<file path="src/rtl/msb_mon_pkg.sv">
// Shared types and constants for the MSB run monitor.
package msb_mon_pkg;

  typedef enum logic [1:0] {
    IDLE  = 2'd0,
    COUNT = 2'd1,
    ALARM = 2'd2,
    HOLD  = 2'd3
  } state_e;

  localparam int unsigned RUN_CNT_W = 4;

  // True when the monitor parameters are inside their supported ranges.
  function automatic bit params_legal(input int unsigned run_len,
                                      input int unsigned hold_cycles,
                                      input int unsigned cnt_w);
    return (run_len >= 1) && (run_len <= 15) &&
           (hold_cycles >= 1) && (hold_cycles <= 255) &&
           (cnt_w >= 1);
  endfunction

endpackage

</file>
<file path="src/rtl/sat_counter.sv">
// Up-counter that sticks at all ones; synchronous clear, async active-high reset.
module sat_counter #(
  parameter int unsigned W = 8
) (
  input  logic         clk,
  input  logic         rst,
  input  logic         inc,
  input  logic         clr,
  output logic [W-1:0] q
);

  always_ff @(posedge clk or posedge rst) begin
    if (rst) begin
      q <= '0;
    end else if (clr) begin
      q <= '0;
    end else if (inc && (q != '1)) begin
      q <= q + W'(1);
    end
  end

endmodule

</file>
<file path="src/rtl/msb_run_monitor.sv">
// Qualifies the upstream MSB flag, detects runs of valid highs, raises a
// stretched alarm, counts alarm entries and emits a rising-edge pulse.
module msb_run_monitor
  import msb_mon_pkg::*;
#(
  parameter int unsigned RUN_LEN     = 3,
  parameter int unsigned HOLD_CYCLES = 4,
  parameter int unsigned CNT_W       = 8
) (
  input  logic                 clk,
  input  logic                 rst,
  input  logic                 flag_valid,
  input  logic                 flag_in,
  input  logic                 clr,
  output logic                 alarm,
  output logic                 rise_pulse,
  output logic [CNT_W-1:0]     event_count,
  output logic [RUN_CNT_W-1:0] run_cnt
);

  localparam int unsigned HOLD_W = 8;

  localparam logic [1:0] S_IDLE  = 2'(IDLE);
  localparam logic [1:0] S_COUNT = 2'(COUNT);
  localparam logic [1:0] S_ALARM = 2'(ALARM);
  localparam logic [1:0] S_HOLD  = 2'(HOLD);

  localparam logic [RUN_CNT_W-1:0] RUN_MAX   = RUN_CNT_W'(RUN_LEN);
  localparam logic [HOLD_W-1:0]    HOLD_INIT = HOLD_W'(HOLD_CYCLES - 1);

  if (!params_legal(RUN_LEN, HOLD_CYCLES, CNT_W)) begin : g_bad_params
    $error("msb_run_monitor: illegal parameter set");
  end

  logic [1:0]           state_q, state_d;
  logic [RUN_CNT_W-1:0] run_d;
  logic [HOLD_W-1:0]    hold_q, hold_d;
  logic                 alarm_d;
  logic                 prev_q;
  logic                 evt_inc_c;
  logic                 hi_c, lo_c;

  assign hi_c = flag_valid & flag_in;
  assign lo_c = flag_valid & ~flag_in;

  // Next-state, run counter and hold timer.
  always_comb begin
    state_d   = state_q;
    run_d     = run_cnt;
    hold_d    = hold_q;
    evt_inc_c = 1'b0;
    if (clr) begin
      state_d = S_IDLE;
      run_d   = '0;
      hold_d  = '0;
    end else begin
      case (state_q)
        S_IDLE: begin
          if (hi_c) begin
            run_d = RUN_CNT_W'(1);
            if (RUN_LEN == 1) begin
              state_d   = S_ALARM;
              evt_inc_c = 1'b1;
            end else begin
              state_d = S_COUNT;
            end
          end else if (lo_c) begin
            run_d = '0;
          end
        end
        S_COUNT: begin
          if (hi_c) begin
            run_d = run_cnt + RUN_CNT_W'(1);
            if ((run_cnt + RUN_CNT_W'(1)) == RUN_MAX) begin
              state_d   = S_ALARM;
              evt_inc_c = 1'b1;
            end
          end else if (lo_c) begin
            state_d = S_IDLE;
            run_d   = '0;
          end
        end
        S_ALARM: begin
          if (hi_c) begin
            run_d = RUN_MAX;
          end else if (lo_c) begin
            state_d = S_HOLD;
            hold_d  = HOLD_INIT;
            run_d   = '0;
          end
        end
        S_HOLD: begin
          // A valid high re-arms the alarm ahead of timer expiry.
          if (hi_c) begin
            state_d = S_ALARM;
            run_d   = RUN_MAX;
          end else if (hold_q == '0) begin
            state_d = S_IDLE;
          end else begin
            hold_d = hold_q - HOLD_W'(1);
          end
        end
        default: begin
          state_d = S_IDLE;
          run_d   = '0;
          hold_d  = '0;
        end
      endcase
    end
    alarm_d = (state_d == S_ALARM) || (state_d == S_HOLD);
  end

  // State and registered outputs.
  always_ff @(posedge clk or posedge rst) begin
    if (rst) begin
      state_q    <= S_IDLE;
      run_cnt    <= '0;
      hold_q     <= '0;
      alarm      <= 1'b0;
      prev_q     <= 1'b0;
      rise_pulse <= 1'b0;
    end else begin
      state_q    <= state_d;
      run_cnt    <= run_d;
      hold_q     <= hold_d;
      alarm      <= alarm_d;
      rise_pulse <= hi_c & ~prev_q;
      if (flag_valid) begin
        prev_q <= flag_in;
      end
    end
  end

  sat_counter #(
    .W(CNT_W)
  ) u_event_cnt (
    .clk (clk),
    .rst (rst),
    .inc (evt_inc_c),
    .clr (clr),
    .q   (event_count)
  );

endmodule

</file>
<file path="config.mk">
export PLATFORM = asap7
export DESIGN_NAME = msb_run_monitor
export DESIGN_NICKNAME = d
export VERILOG_FILES = /design/src/rtl/msb_mon_pkg.sv /design/src/rtl/sat_counter.sv /design/src/rtl/msb_run_monitor.sv
export SDC_FILE = /design/constraint.sdc
export NUM_CORES = 1
export LEC_CHECK = 0
export ABC_AREA = 1
export BUFFER_PORTS_ARGS = -buffer_cell BUFx2_ASAP7_75t_R
export CORE_MARGIN = 1
export CORE_UTILIZATION = 43
export CORNER = TC
export CTS_CLUSTER_DIAMETER = 30
export DETAILED_ROUTE_END_ITERATION = 10
export REMOVE_ABC_BUFFERS = 1
export SLEW_MARGIN = 20
export SYNTH_ARGS = -nofsm -noshare
export SYNTH_HDL_FRONTEND = slang
export SYNTH_SLANG_ARGS = --single-unit
</file>
<file path="constraint.sdc">
# times in ps, capacitances in fF
create_clock -name clk -period 290 [get_ports clk]
set_input_delay 58 -clock clk [delete_from_list [all_inputs] [get_ports clk]]
set_output_delay 58 -clock clk [all_outputs]
set_load 10 [all_outputs]
</file>
After elaboration in Yosys (flattened, before gate mapping)
Cells that the tools add are included.

storage, ports and cells
  bits of input ports = 5
  output and inout port bits = 14
  flip-flop bits (word level) = 25

cells by class
  add/sub/neg operators = 3
  equality and inequality tests = 12
  bitwise logic cells = 5
  reductions and logical operators = 7
  muxes and demuxes = 29

operators by type and width
  operator             number
  $mux 8               7
  $mux 4               6
  $mux 2               9
  $pmux 4 s4           1
  $pmux 8 s2           1
  $ne 3x3->1 const B   5
  $add 8x1->8 const B  1
  $eq 2x2->1 const B   4
  $logic_not 8->1      1
  $ne 8x8->1 const B   1
  $pmux 2 s4           1
  $sub 8x1->8 const B  1
  $reduce_and 5->1     1
  $add 4x1->4 const B  1
  $eq 4x2->1 const B   1
  $mux 1               4
  $and 1x1->1          3
  $reduce_bool 3->1    1
  $eq 2x1->1 const B   1
  $logic_not 2->1      1
  $not 1->1            2
  $reduce_bool 2->1    1
  $logic_and 1x1->1    1
  $logic_or 1x1->1     1

Logic depth before layout (Yosys ltp)
Gate-level depths: netlist (run 1).

  depth in word-level cells = 9
  depth in mapped cells = 8

Cells and area by module
Synthesis (run 1) repeated with hierarchy kept, for this count alone.

second synthesis, totals
  cell total of the unflattened synthesis = 206
  area, all modules = 26.361 um2

modules (own cells, without submodules)
  module           area each (um2)  cells an instance  times used
  msb_run_monitor  17.802           140                1
  sat_counter      8.558            66                 1

Worst setup path before layout (run 1)
No wires, ideal clock.

  path type = reg2reg
  start point = register run_cnt[3]
  end point = register u_event_cnt.q[6]
  data arrival time = 267.3 ps
  stages on the path, launching flop included = 8
  setup slack = -5.8 ps
  period minus slack after synthesis = 295.8 ps
  data required time = 261.5 ps
  buffers on the path = 0
  path through = DFFASRHQNx1 > INVx1 > NOR3x2 > NAND3x2 > INVx2 > OAI21x1 > NAND2x1 > OAI21x1

between the ends
  longest elaborated chain between the ends = 8

RTL lines
  item                         RTL line                source
  start, declared              msb_run_monitor.sv:18   output logic [RUN_CNT_W-1:0] run_cnt
  start signal, assigned       msb_run_monitor.sv:124  run_cnt <= run_d;
  $add 4x1->4                  msb_run_monitor.sv:74   if ((run_cnt + RUN_CNT_W'(1)) == RUN_MAX) begin
  $eq 4x2->1                   msb_run_monitor.sv:74
  $mux 1                       msb_run_monitor.sv:74
  $mux 1                       msb_run_monitor.sv:72   if (hi_c) begin
  $mux 1                       msb_run_monitor.sv:57   case (state_q)
  $mux 1                       msb_run_monitor.sv:52   if (clr) begin
  $logic_and 1x1->1            sat_counter.sv:17       end else if (inc && (q != '1)) begin
  $reduce_bool 2->1 (no line)  -
  end signal, assigned         sat_counter.sv:18       q <= q + W'(1);
  end, declared                sat_counter.sv:9        output logic [W-1:0] q

No other way between the ends.
A chain may end at the register's enable or synchronous reset.

Worst setup path after layout (run 1)
  start point = register u_event_cnt.q[0]
  end point = output event_count[0]

RTL lines
  item           RTL line               source
  end, declared  msb_run_monitor.sv:17  output logic [CNT_W-1:0] event_count,

No word-level cell between the ends.

==> impl_metrics.env, run 1 <==
export IMPL_status="completed"
export IMPL_critPathCaptureType="output port"
export IMPL_final_instance_count_excl_fill=273
export IMPL_postLayoutCellArea_sq_um=28.7
export IMPL_relSlewSlack_pct=77.0
export IMPL_cellLeakagePower_nw=21.5
export IMPL_ios=19
export IMPL_cts_made_buffers=3
export IMPL_cts_root_buf="BUFx2"
export IMPL_start_util_pct=44.7
export IMPL_synth_seq_area_share_pct=37.2
export IMPL_ctsResizeCount=0
export IMPL_finalWeightedCongestion=0.514
export IMPL_synth_top_area_share_pct=37.2
export IMPL_row_count=27
export IMPL_cpMaxStageDelayCell="DFFASRHQNx1"
export IMPL_utilization_pct=52.4
export IMPL_timing_rr_start="u_event_cnt.q[1]"
export IMPL_ys_flop_type="DFFASRHQNx1"
export IMPL_grt_usage_pct=5.99
export IMPL_cts_hold_buf=0
export IMPL_path_buf_inv=3
export IMPL_setup_violations=0
export IMPL_antenna_cells=0
export IMPL_cp_max_fo=3
export IMPL_drt_iter0_markers=8
export IMPL_worstPathArrival_ps=213
export IMPL_route_detailed_drc=0
export IMPL_dpl_cell_count=269
export IMPL_vias=1610
export IMPL_routed_wl_um=416
export IMPL_clkSinkCount=24
export IMPL_grt_pass1_wl_um=682
export IMPL_min_period_ps=271
export IMPL_grt_max_degree=25
export IMPL_fin_nets=225
export IMPL_grt_pass1_vias=1507
export IMPL_critical_path_top_delay_family="buffers and inverters"
export IMPL_holdCritPathClass="input pin to flip-flop"
export IMPL_cap_violations=0
export IMPL_synth_seq_cells=24
export IMPL_n_fill_cell=292
export IMPL_fmax_ghz=3.68
export IMPL_placed_area_sq_um=28.4
export IMPL_yosysUniqueCellTypes=29
export IMPL_htreeDepth=1
export IMPL_clk_pin_slew_worst_paths_ps=45
export IMPL_synth_area_sq_um=24.5
export IMPL_avgSynthCellArea_sq_um=0.142
export IMPL_tightest_slew_ps=73.8
export IMPL_clk_latency_ps=51
export IMPL_routedWlPerCell_um=1.52
export IMPL_core_sq_um=54.7
export IMPL_drv_slew=0
export IMPL_hp_start="flag_valid"
export IMPL_cp_startpoint="u_event_cnt.q[0]"
export IMPL_required_ps=232
export IMPL_vdd_drop_max_mv=1.50
export IMPL_die_h_um=9.54
export IMPL_firstDrtPassIters=4
export IMPL_area_delta_synth_final_pct=17.2
export IMPL_yosysWarningCount=1
export IMPL_via_per_inst=5.90
export IMPL_clock_path_buffers=2
export IMPL_dieArea_sq_um=91.0
export IMPL_fin_crit_sh_pct=93.6
export IMPL_worstPathCellList="BUFx3 -> INVx1 -> BUFx2"
export IMPL_numPortBuffers=18
export IMPL_synthArstFlopShare_pct=100
export IMPL_path_class="flip-flop to output port"
export IMPL_hold_violations=0
export IMPL_cts_tree="done"
export IMPL_synth_area_leaders="DFFASRHQNx1, OAI21x1, XOR2x2"
export IMPL_die_w_um=9.54
export IMPL_skew_ps=4.77
export IMPL_cp_start_kind="flip-flop"
export IMPL_layout_drive_gt1_share_pct=30.1
export IMPL_power_density_nw_per_um2=4400
export IMPL_hpwl_um=327
export IMPL_syn_inst=172
export IMPL_yosysTopAreaCell="DFFASRHQNx1"
export IMPL_rsz0062_at_grt="false"
export IMPL_post_cts_setup_buffers=0
export IMPL_grt_overflow_total=0
export IMPL_ant_nets=0
export IMPL_slowest_delay_ps=79
## where the power goes
| group | internal, W | switching, W | total, W | leakage (nW) |
|---|---|---|---|---|
| Sequential | 0.0000560 | 0.00000161 | 0.0000576 | 3.44 |
| Clock | 0.0000123 | 0.0000322 | 0.0000445 | 0.281 |
| Combinational | 0.00000720 | 0.0000168 | 0.0000240 | 17.8 |
## worst paths after layout
check / endpoint / slack (ps) / cells past startpoint
worst max register to register: u_event_cnt.q[6] / 25 / 7
worst max-delay path: event_count[0] / 19 / 3
min in group asynchronous: u_event_cnt.q[1] / 27 / 3
worst min-delay path: prev_q / 17 / 2
max in group asynchronous: run_cnt[0] / 237 / 3
worst min register to register: prev_q / 56 / 1
## sequential cells by signal, indices dropped and copies added, names as in the netlist
signal,count
alarm,1
u_event_cnt.q,8
rise_pulse,1
prev_q,1
hold_q,8
state_q,1
run_cnt,4
## metal layers
| metal | wire (um) | track usage (%) |
|---|---|---|
| M2 | 156 | 12.7 |
| M3 | 217 | 12.7 |
| M4 | 31 | 1.65 |
| M5 | 11 | 1.87 |
| M6 | 0 | 0 |
| M7 | 0 | 0 |
## cells by family after synthesis
| group | count (synthesis) | synth area share [%] |
|---|---|---|
| compound gates | 43 | 20.8 |
| simple gates | 59 | 26.7 |
| xor+xnor | 11 | 7.21 |
| other cells | 1 | 0.179 |
| flops | 24 | 37.2 |
| buf+inv | 34 | 7.93 |
## cells in the mapped netlist, types with 3 or more instances
master / count
OAI21x1: 19
XOR2x2: 11
AO22x1: 3
AOI21x1: 8
OA211x2: 3
NAND3x1: 7
NOR2x1: 12
NAND2x1: 17
BUFx6f: 3
INVx2: 6
AND2x2: 5
INVx1: 23
DFFASRHQNx1: 24
OA21x2: 4
NOR2x2: 3
AND3x1: 5
## cell usage in the layout, fill, tap and decap left out, types with 2 or more instances in the layout
cell         count
AND2x2           5
AND3x1           5
AO21x1           2
AO22x1           3
AOI211x1         2
AOI21x1          8
BUFx2           21
BUFx3            7
DFFASRHQNx1     24
INVx1           23
INVx2            6
NAND2x1         17
NAND2x2          2
NAND3x1          7
NOR2x1          12
NOR2x2           3
NOR3x1           2
OA211x2          3
OA21x2           4
OAI21x1         19
OR3x1            2
TIEHIx1         24
XOR2x2          11
## layout make-up
class	count	area [sq um]	share of cell area (%)
Clock buffer	3	0.219	0.763
Clock inverter	1	0.0729	0.254
Inverter	29	1.36	4.73
Multi-Input combinational cell	113	13.4	46.7
Sequential cell	24	9.10	31.7
Tap cell	54	1.57	5.49
Tie cell	24	1.05	3.66
Timing Repair Buffer	25	1.92	6.71
## through the flow
stage	total power [W]	setup TNS, ps	hold slack, ps	setup slack (ps)
after floorplan	0.0000773	-19.2	52.6	-6.71
after global placement	0.0000838	0	57.5	34.9
after detailed placement	0.0000840	0	58.1	28.9
after CTS	0.000127	0	15.9	17.6
after global routing	0.000131	0	14.3	11.1
final	0.000126	0	17.3	18.6
Note: power is estimated with default switching activity, not from simulation.
==> run 2: changes to the inputs <==
--- a/config.mk
+++ b/config.mk
@@ -12,6 +12,7 @@
 export CORNER = TC
 export CTS_CLUSTER_DIAMETER = 30
 export DETAILED_ROUTE_END_ITERATION = 10
+export PLACE_DENSITY_LB_ADDON = 0.3
 export REMOVE_ABC_BUFFERS = 1
 export SLEW_MARGIN = 20
 export SYNTH_ARGS = -nofsm -noshare
==> run 2 against run 1 <==
Compared with the run above: final cell count unchanged; power increased by 6.0%; largest cell class unchanged; flip-flop and latch count unchanged; setup slack improved by 2.0 ps; register-to-register slack improved by 4 ps.
==> impl_metrics.env, run 2 (synthesis gave the netlist of run 1 again) <==
export IMPL_die_w_um=9.54
export IMPL_grt_overflow_total=0
export IMPL_area_delta_synth_final_pct=17.6
export IMPL_cp_start_kind="flip-flop"
export IMPL_n_fill_cell=338
export IMPL_dieArea_sq_um=91.0
export IMPL_path_class="flip-flop to output port"
export IMPL_post_cts_setup_buffers=0
export IMPL_cap_violations=0
export IMPL_relSlewSlack_pct=76.9
export IMPL_start_util_pct=44.7
export IMPL_min_period_ps=269
export IMPL_wl_m4_um=18
export IMPL_ant_nets=0
export IMPL_antenna_cells=0
export IMPL_required_ps=232
export IMPL_regArea_sq_um=9.10
export IMPL_clk_pin_slew_worst_paths_ps=42
export IMPL_grt_usage_pct=5.90
export IMPL_hpwl_um=310
export IMPL_rsz0062_at_grt="false"
export IMPL_tightest_slew_ps=73.9
export IMPL_routedWlPerCell_um=1.44
export IMPL_cts_tree="done"
export IMPL_finalWeightedCongestion=0.526
export IMPL_worst_slack_ps=20.5
export IMPL_reg_top3="hold_q (8), u_event_cnt.q (8), run_cnt (4)"
export IMPL_cts_root_buf="BUFx2"
export IMPL_final_cell_mix="DFFASRHQNx1, TIEHIx1, INVx1"
export IMPL_ios=19
export IMPL_die_h_um=9.54
export IMPL_fin_nets=225
export IMPL_cp_max_fo=3
export IMPL_p_total_w=0.000134
export IMPL_multi_input_area_sq_um=13.4
export IMPL_fmax_ghz=3.71
export IMPL_grt_max_degree=25
export IMPL_via_per_inst=5.71
export IMPL_numPortBuffers=18
export IMPL_row_count=27
export IMPL_pre_cts_ws_ps=30.1
export IMPL_vias=1558
export IMPL_wl_m2_um=158
export IMPL_route_detailed_drc=0
export IMPL_power_density_nw_per_um2=4650
export IMPL_core_sq_um=54.7
export IMPL_m3_length_um=202
export IMPL_htreeDepth=1
export IMPL_vdd_drop_max_mv=1.54
export IMPL_layout_drive_gt1_share_pct=30.1
export IMPL_fin_crit_sh_pct=92.9
export IMPL_clkSinkCount=24
export IMPL_regToRegSetupSlack_ps=29
export IMPL_critPathCaptureType="output port"
export IMPL_drt_iter0_markers=53
export IMPL_worstPathArrival_ps=211
export IMPL_cellLeakagePower_nw=21.7
export IMPL_routed_wl_um=394
export IMPL_grt_pass1_wl_um=682
export IMPL_ctsResizeCount=0
export IMPL_setup_violations=0
export IMPL_grt_pass1_vias=1552
export IMPL_cts_hold_buf=0
export IMPL_status="completed"
export IMPL_cts_made_buffers=3
export IMPL_drv_slew=0
export IMPL_firstDrtPassIters=2
export IMPL_holdCritPathClass="input pin to flip-flop"
export IMPL_skew_ps=4.74
export IMPL_clock_path_buffers=2
export IMPL_clk_latency_ps=50
export IMPL_hold_violations=0
run 2: cell types whose count changed in the layout (fill, tap and decap cells not counted), sizes merged:
cell,delta
INV,-1
BUF,+1
run 2: area by class of cell:
class / count / share of cell area, %
multi-input combinational: 113 / 46.5
timing repair buffer: 25 / 6.69
inverter: 29 / 4.71
clock buffer: 4 / 1.37
tap: 54 / 5.47
tie: 24 / 3.65
sequential: 24 / 31.6
run 2: report_power, final:
group	total, W	internal (W)	switching [W]
sequential	0.0000577	0.0000561	0.00000164
clock	0.0000521	0.0000223	0.0000298
combinational	0.0000239	0.00000719	0.0000167
run 2: worst max-delay path: stages (launching register included):
cell and delay, ps:
DFFASRHQNx1 77, BUFx3 30, INVx1 14, BUFx2 40
run 2: final timing paths:
path | start | to | depth (start not counted)
min | flag_valid | prev_q | 2
max in group asynchronous | rst | hold_q[6] | 3
min reg2reg | prev_q | prev_q | 1
max reg2reg | run_cnt[0] | u_event_cnt.q[4] | 7
min in group asynchronous | rst | run_cnt[3] | 3
max | u_event_cnt.q[0] | event_count[0] | 3
run 2: metrics by stage:
step | std cells | util (%) | hold WS (ps) | TNS (ps) | cell area [sq um]
after floorplan | 190 | - | 52.6 | -19.2 | 24.9
after detailed placement | 269 | 51.9 | 57.3 | 0 | 28.4
after global placement | 269 | 51.9 | 57.0 | 0 | 28.4
final | 273 | 52.6 | 20.3 | 0 | 28.8
after global routing | 273 | 52.6 | 19.6 | 0 | 28.8
after CTS | 273 | 52.6 | 18.8 | 0 | 28.8
run 2: layer usage:
layer  GRT usage (%)  part of all wire [%]
M7                 0                     0
M6                 0                     0
M5              2.40                   3.8
M4              1.33                   4.6
M3              11.9                    51
M2              13.1                    40
==> run 3: changes to the inputs <==
--- a/config.mk
+++ b/config.mk
@@ -13,6 +13,7 @@
 export CTS_CLUSTER_DIAMETER = 30
 export DETAILED_ROUTE_END_ITERATION = 10
 export PLACE_DENSITY_LB_ADDON = 0.3
+export RECOVER_POWER = 100
 export REMOVE_ABC_BUFFERS = 1
 export SLEW_MARGIN = 20
 export SYNTH_ARGS = -nofsm -noshare
==> run 3 against run 2 <==
Compared with the run above: combinational power decreased by 3%; final cell count unchanged; register-to-register slack lost 14 ps; critical path type is now flip-flop to flip-flop; critical endpoint is now u_event_cnt.q[4].
==> impl_metrics.env, run 3 (synthesis gave the netlist of run 1 again) <==
export IMPL_die_w_um=9.54
export IMPL_finalWeightedCongestion=0.526
export IMPL_row_count=27
export IMPL_cp_start_kind="flip-flop"
export IMPL_layout_drive_gt1_share_pct=27.4
export IMPL_cts_hold_buf=0
export IMPL_drv_slew=0
export IMPL_grt_max_degree=25
export IMPL_die_h_um=9.54
export IMPL_firstDrtPassIters=2
export IMPL_clk_latency_ps=50
export IMPL_reg2reg_depth=7
export IMPL_status="completed"
export IMPL_numPortBuffers=18
export IMPL_grt_usage_pct=5.90
export IMPL_cts_root_buf="BUFx2"
export IMPL_tightest_slew_ps=106
export IMPL_grt_overflow_total=0
export IMPL_setup_violations=0
export IMPL_cp_max_fo=5
export IMPL_core_sq_um=54.7
export IMPL_wl_m4_um=20
export IMPL_required_ps=322
export IMPL_worstPathCellList="INVx1 -> NOR2x1 -> NAND3x1 -> INVx2 -> OAI21x1 -> NAND2x1 -> OAI21x1"
export IMPL_fin_nets=225
export IMPL_cap_violations=0
export IMPL_clock_path_buffers=2
export IMPL_dieArea_sq_um=91.0
export IMPL_vdd_drop_max_mv=1.54
export IMPL_fmax_ghz=3.63
export IMPL_timing_rr_start="run_cnt[0]"
export IMPL_cp_startpoint="run_cnt[0]"
export IMPL_clkSinkCount=24
export IMPL_drt_iter0_markers=53
export IMPL_fin_crit_sh_pct=95.1
export IMPL_min_period_ps=276
export IMPL_path_class="flip-flop to flip-flop"
export IMPL_crit_path_frequent_cell="OAI21x1"
export IMPL_hpwl_um=310
export IMPL_route_detailed_drc=0
export IMPL_clk_pin_slew_worst_paths_ps=40
export IMPL_critPathCaptureType="flip-flop"
export IMPL_slowest_delay_ps=82
export IMPL_ant_nets=0
export IMPL_reg2reg_to="u_event_cnt.q[4]"
export IMPL_worstPathArrival_ps=307
export IMPL_via_per_inst=5.73
export IMPL_antenna_cells=0
export IMPL_skew_ps=4.79
export IMPL_layout_commonest_cell="INVx1"
export IMPL_htreeDepth=1
export IMPL_cts_tree="done"
export IMPL_setup_tns_ps=0
export IMPL_power_density_nw_per_um2=4670
export IMPL_hold_slack_ps=20.5
export IMPL_grt_pass1_wl_um=682
export IMPL_regToRegSetupSlack_ps=14
export IMPL_rsz0062_at_grt="false"
export IMPL_relSlewSlack_pct=66.9
export IMPL_routedWlPerCell_um=1.45
export IMPL_post_cts_setup_buffers=0
export IMPL_final_cell_mix="INVx1, BUFx2, DFFASRHQNx1, TIEHIx1, OAI21x1"
export IMPL_ios=19
export IMPL_hold_violations=0
export IMPL_ctsResizeCount=0
export IMPL_cts_made_buffers=3
export IMPL_vias=1563
export IMPL_holdCritPathClass="input pin to flip-flop"
export IMPL_m3_length_um=201
export IMPL_reg_top3="hold_q (8), u_event_cnt.q (8), run_cnt (4)"
export IMPL_utilization_pct=52.0
export IMPL_routed_wl_um=395
export IMPL_critPathCapture="u_event_cnt.q[4]"
export IMPL_cpMaxStageDelayCell="DFFASRHQNx1"
export IMPL_cellLeakagePower_nw=21.1
export IMPL_wl_m2_um=158
export IMPL_start_util_pct=44.7
export IMPL_grt_pass1_vias=1552
export IMPL_area_delta_synth_final_pct=16.4
## run 3: power breakdown
group	total (W)	switching [W]	internal (W)
Sequential	0.0000576	0.00000159	0.0000561
Clock	0.0000521	0.0000298	0.0000223
Combinational	0.0000233	0.0000163	0.00000698
## run 3: worst min path at each step
stage	startpoint	depth (start not counted)	to
global route	flag_valid	2	prev_q
global placement	prev_q	1	prev_q
CTS	flag_valid	2	prev_q
detailed placement	prev_q	1	prev_q
finish	flag_valid	2	prev_q
floorplan	clr	1	state_q[0]
## run 3: layer usage
layer	GRT usage, %	share of wire [%]	vias to the layer above
M7	0	0	-
M6	0	0	0
M5	2.40	3.8	0
M4	1.33	5.1	16
M3	11.9	51	51
M2	13.1	40	873
M1	-	-	623
## run 3: stage by stage
stage	instance area, sq um	setup WS (ps)	cells	total power [W]
2_1_floorplan	24.9	-6.71	190	0.0000773
3_3_place_gp	28.4	35.4	269	0.0000838
3_5_place_dp	28.4	30.1	269	0.0000838
4_1_cts	28.8	18.5	273	0.000135
5_1_grt	28.5	5.66	273	0.000139
6_report	28.5	14.3	273	0.000133
## run 3: cell type report
class                   count  area [sq um]
clock buffers               4         0.394
fillers                   343          26.2
inverters                  29          1.30
multi-input cells         113          13.2
flip-flops and latches     24          9.10
well taps                  54          1.57
tie cells                  24          1.05
repair buffers             25          1.87
## run 3: critical path: cells and delay by family, from the launching register on
kind | cells | cell delay, ps
AOI/OAI and AO/OA | 2 | 37
buffers and inverters | 2 | 46
DFF | 1 | 82
and+or+nand+nor | 3 | 90
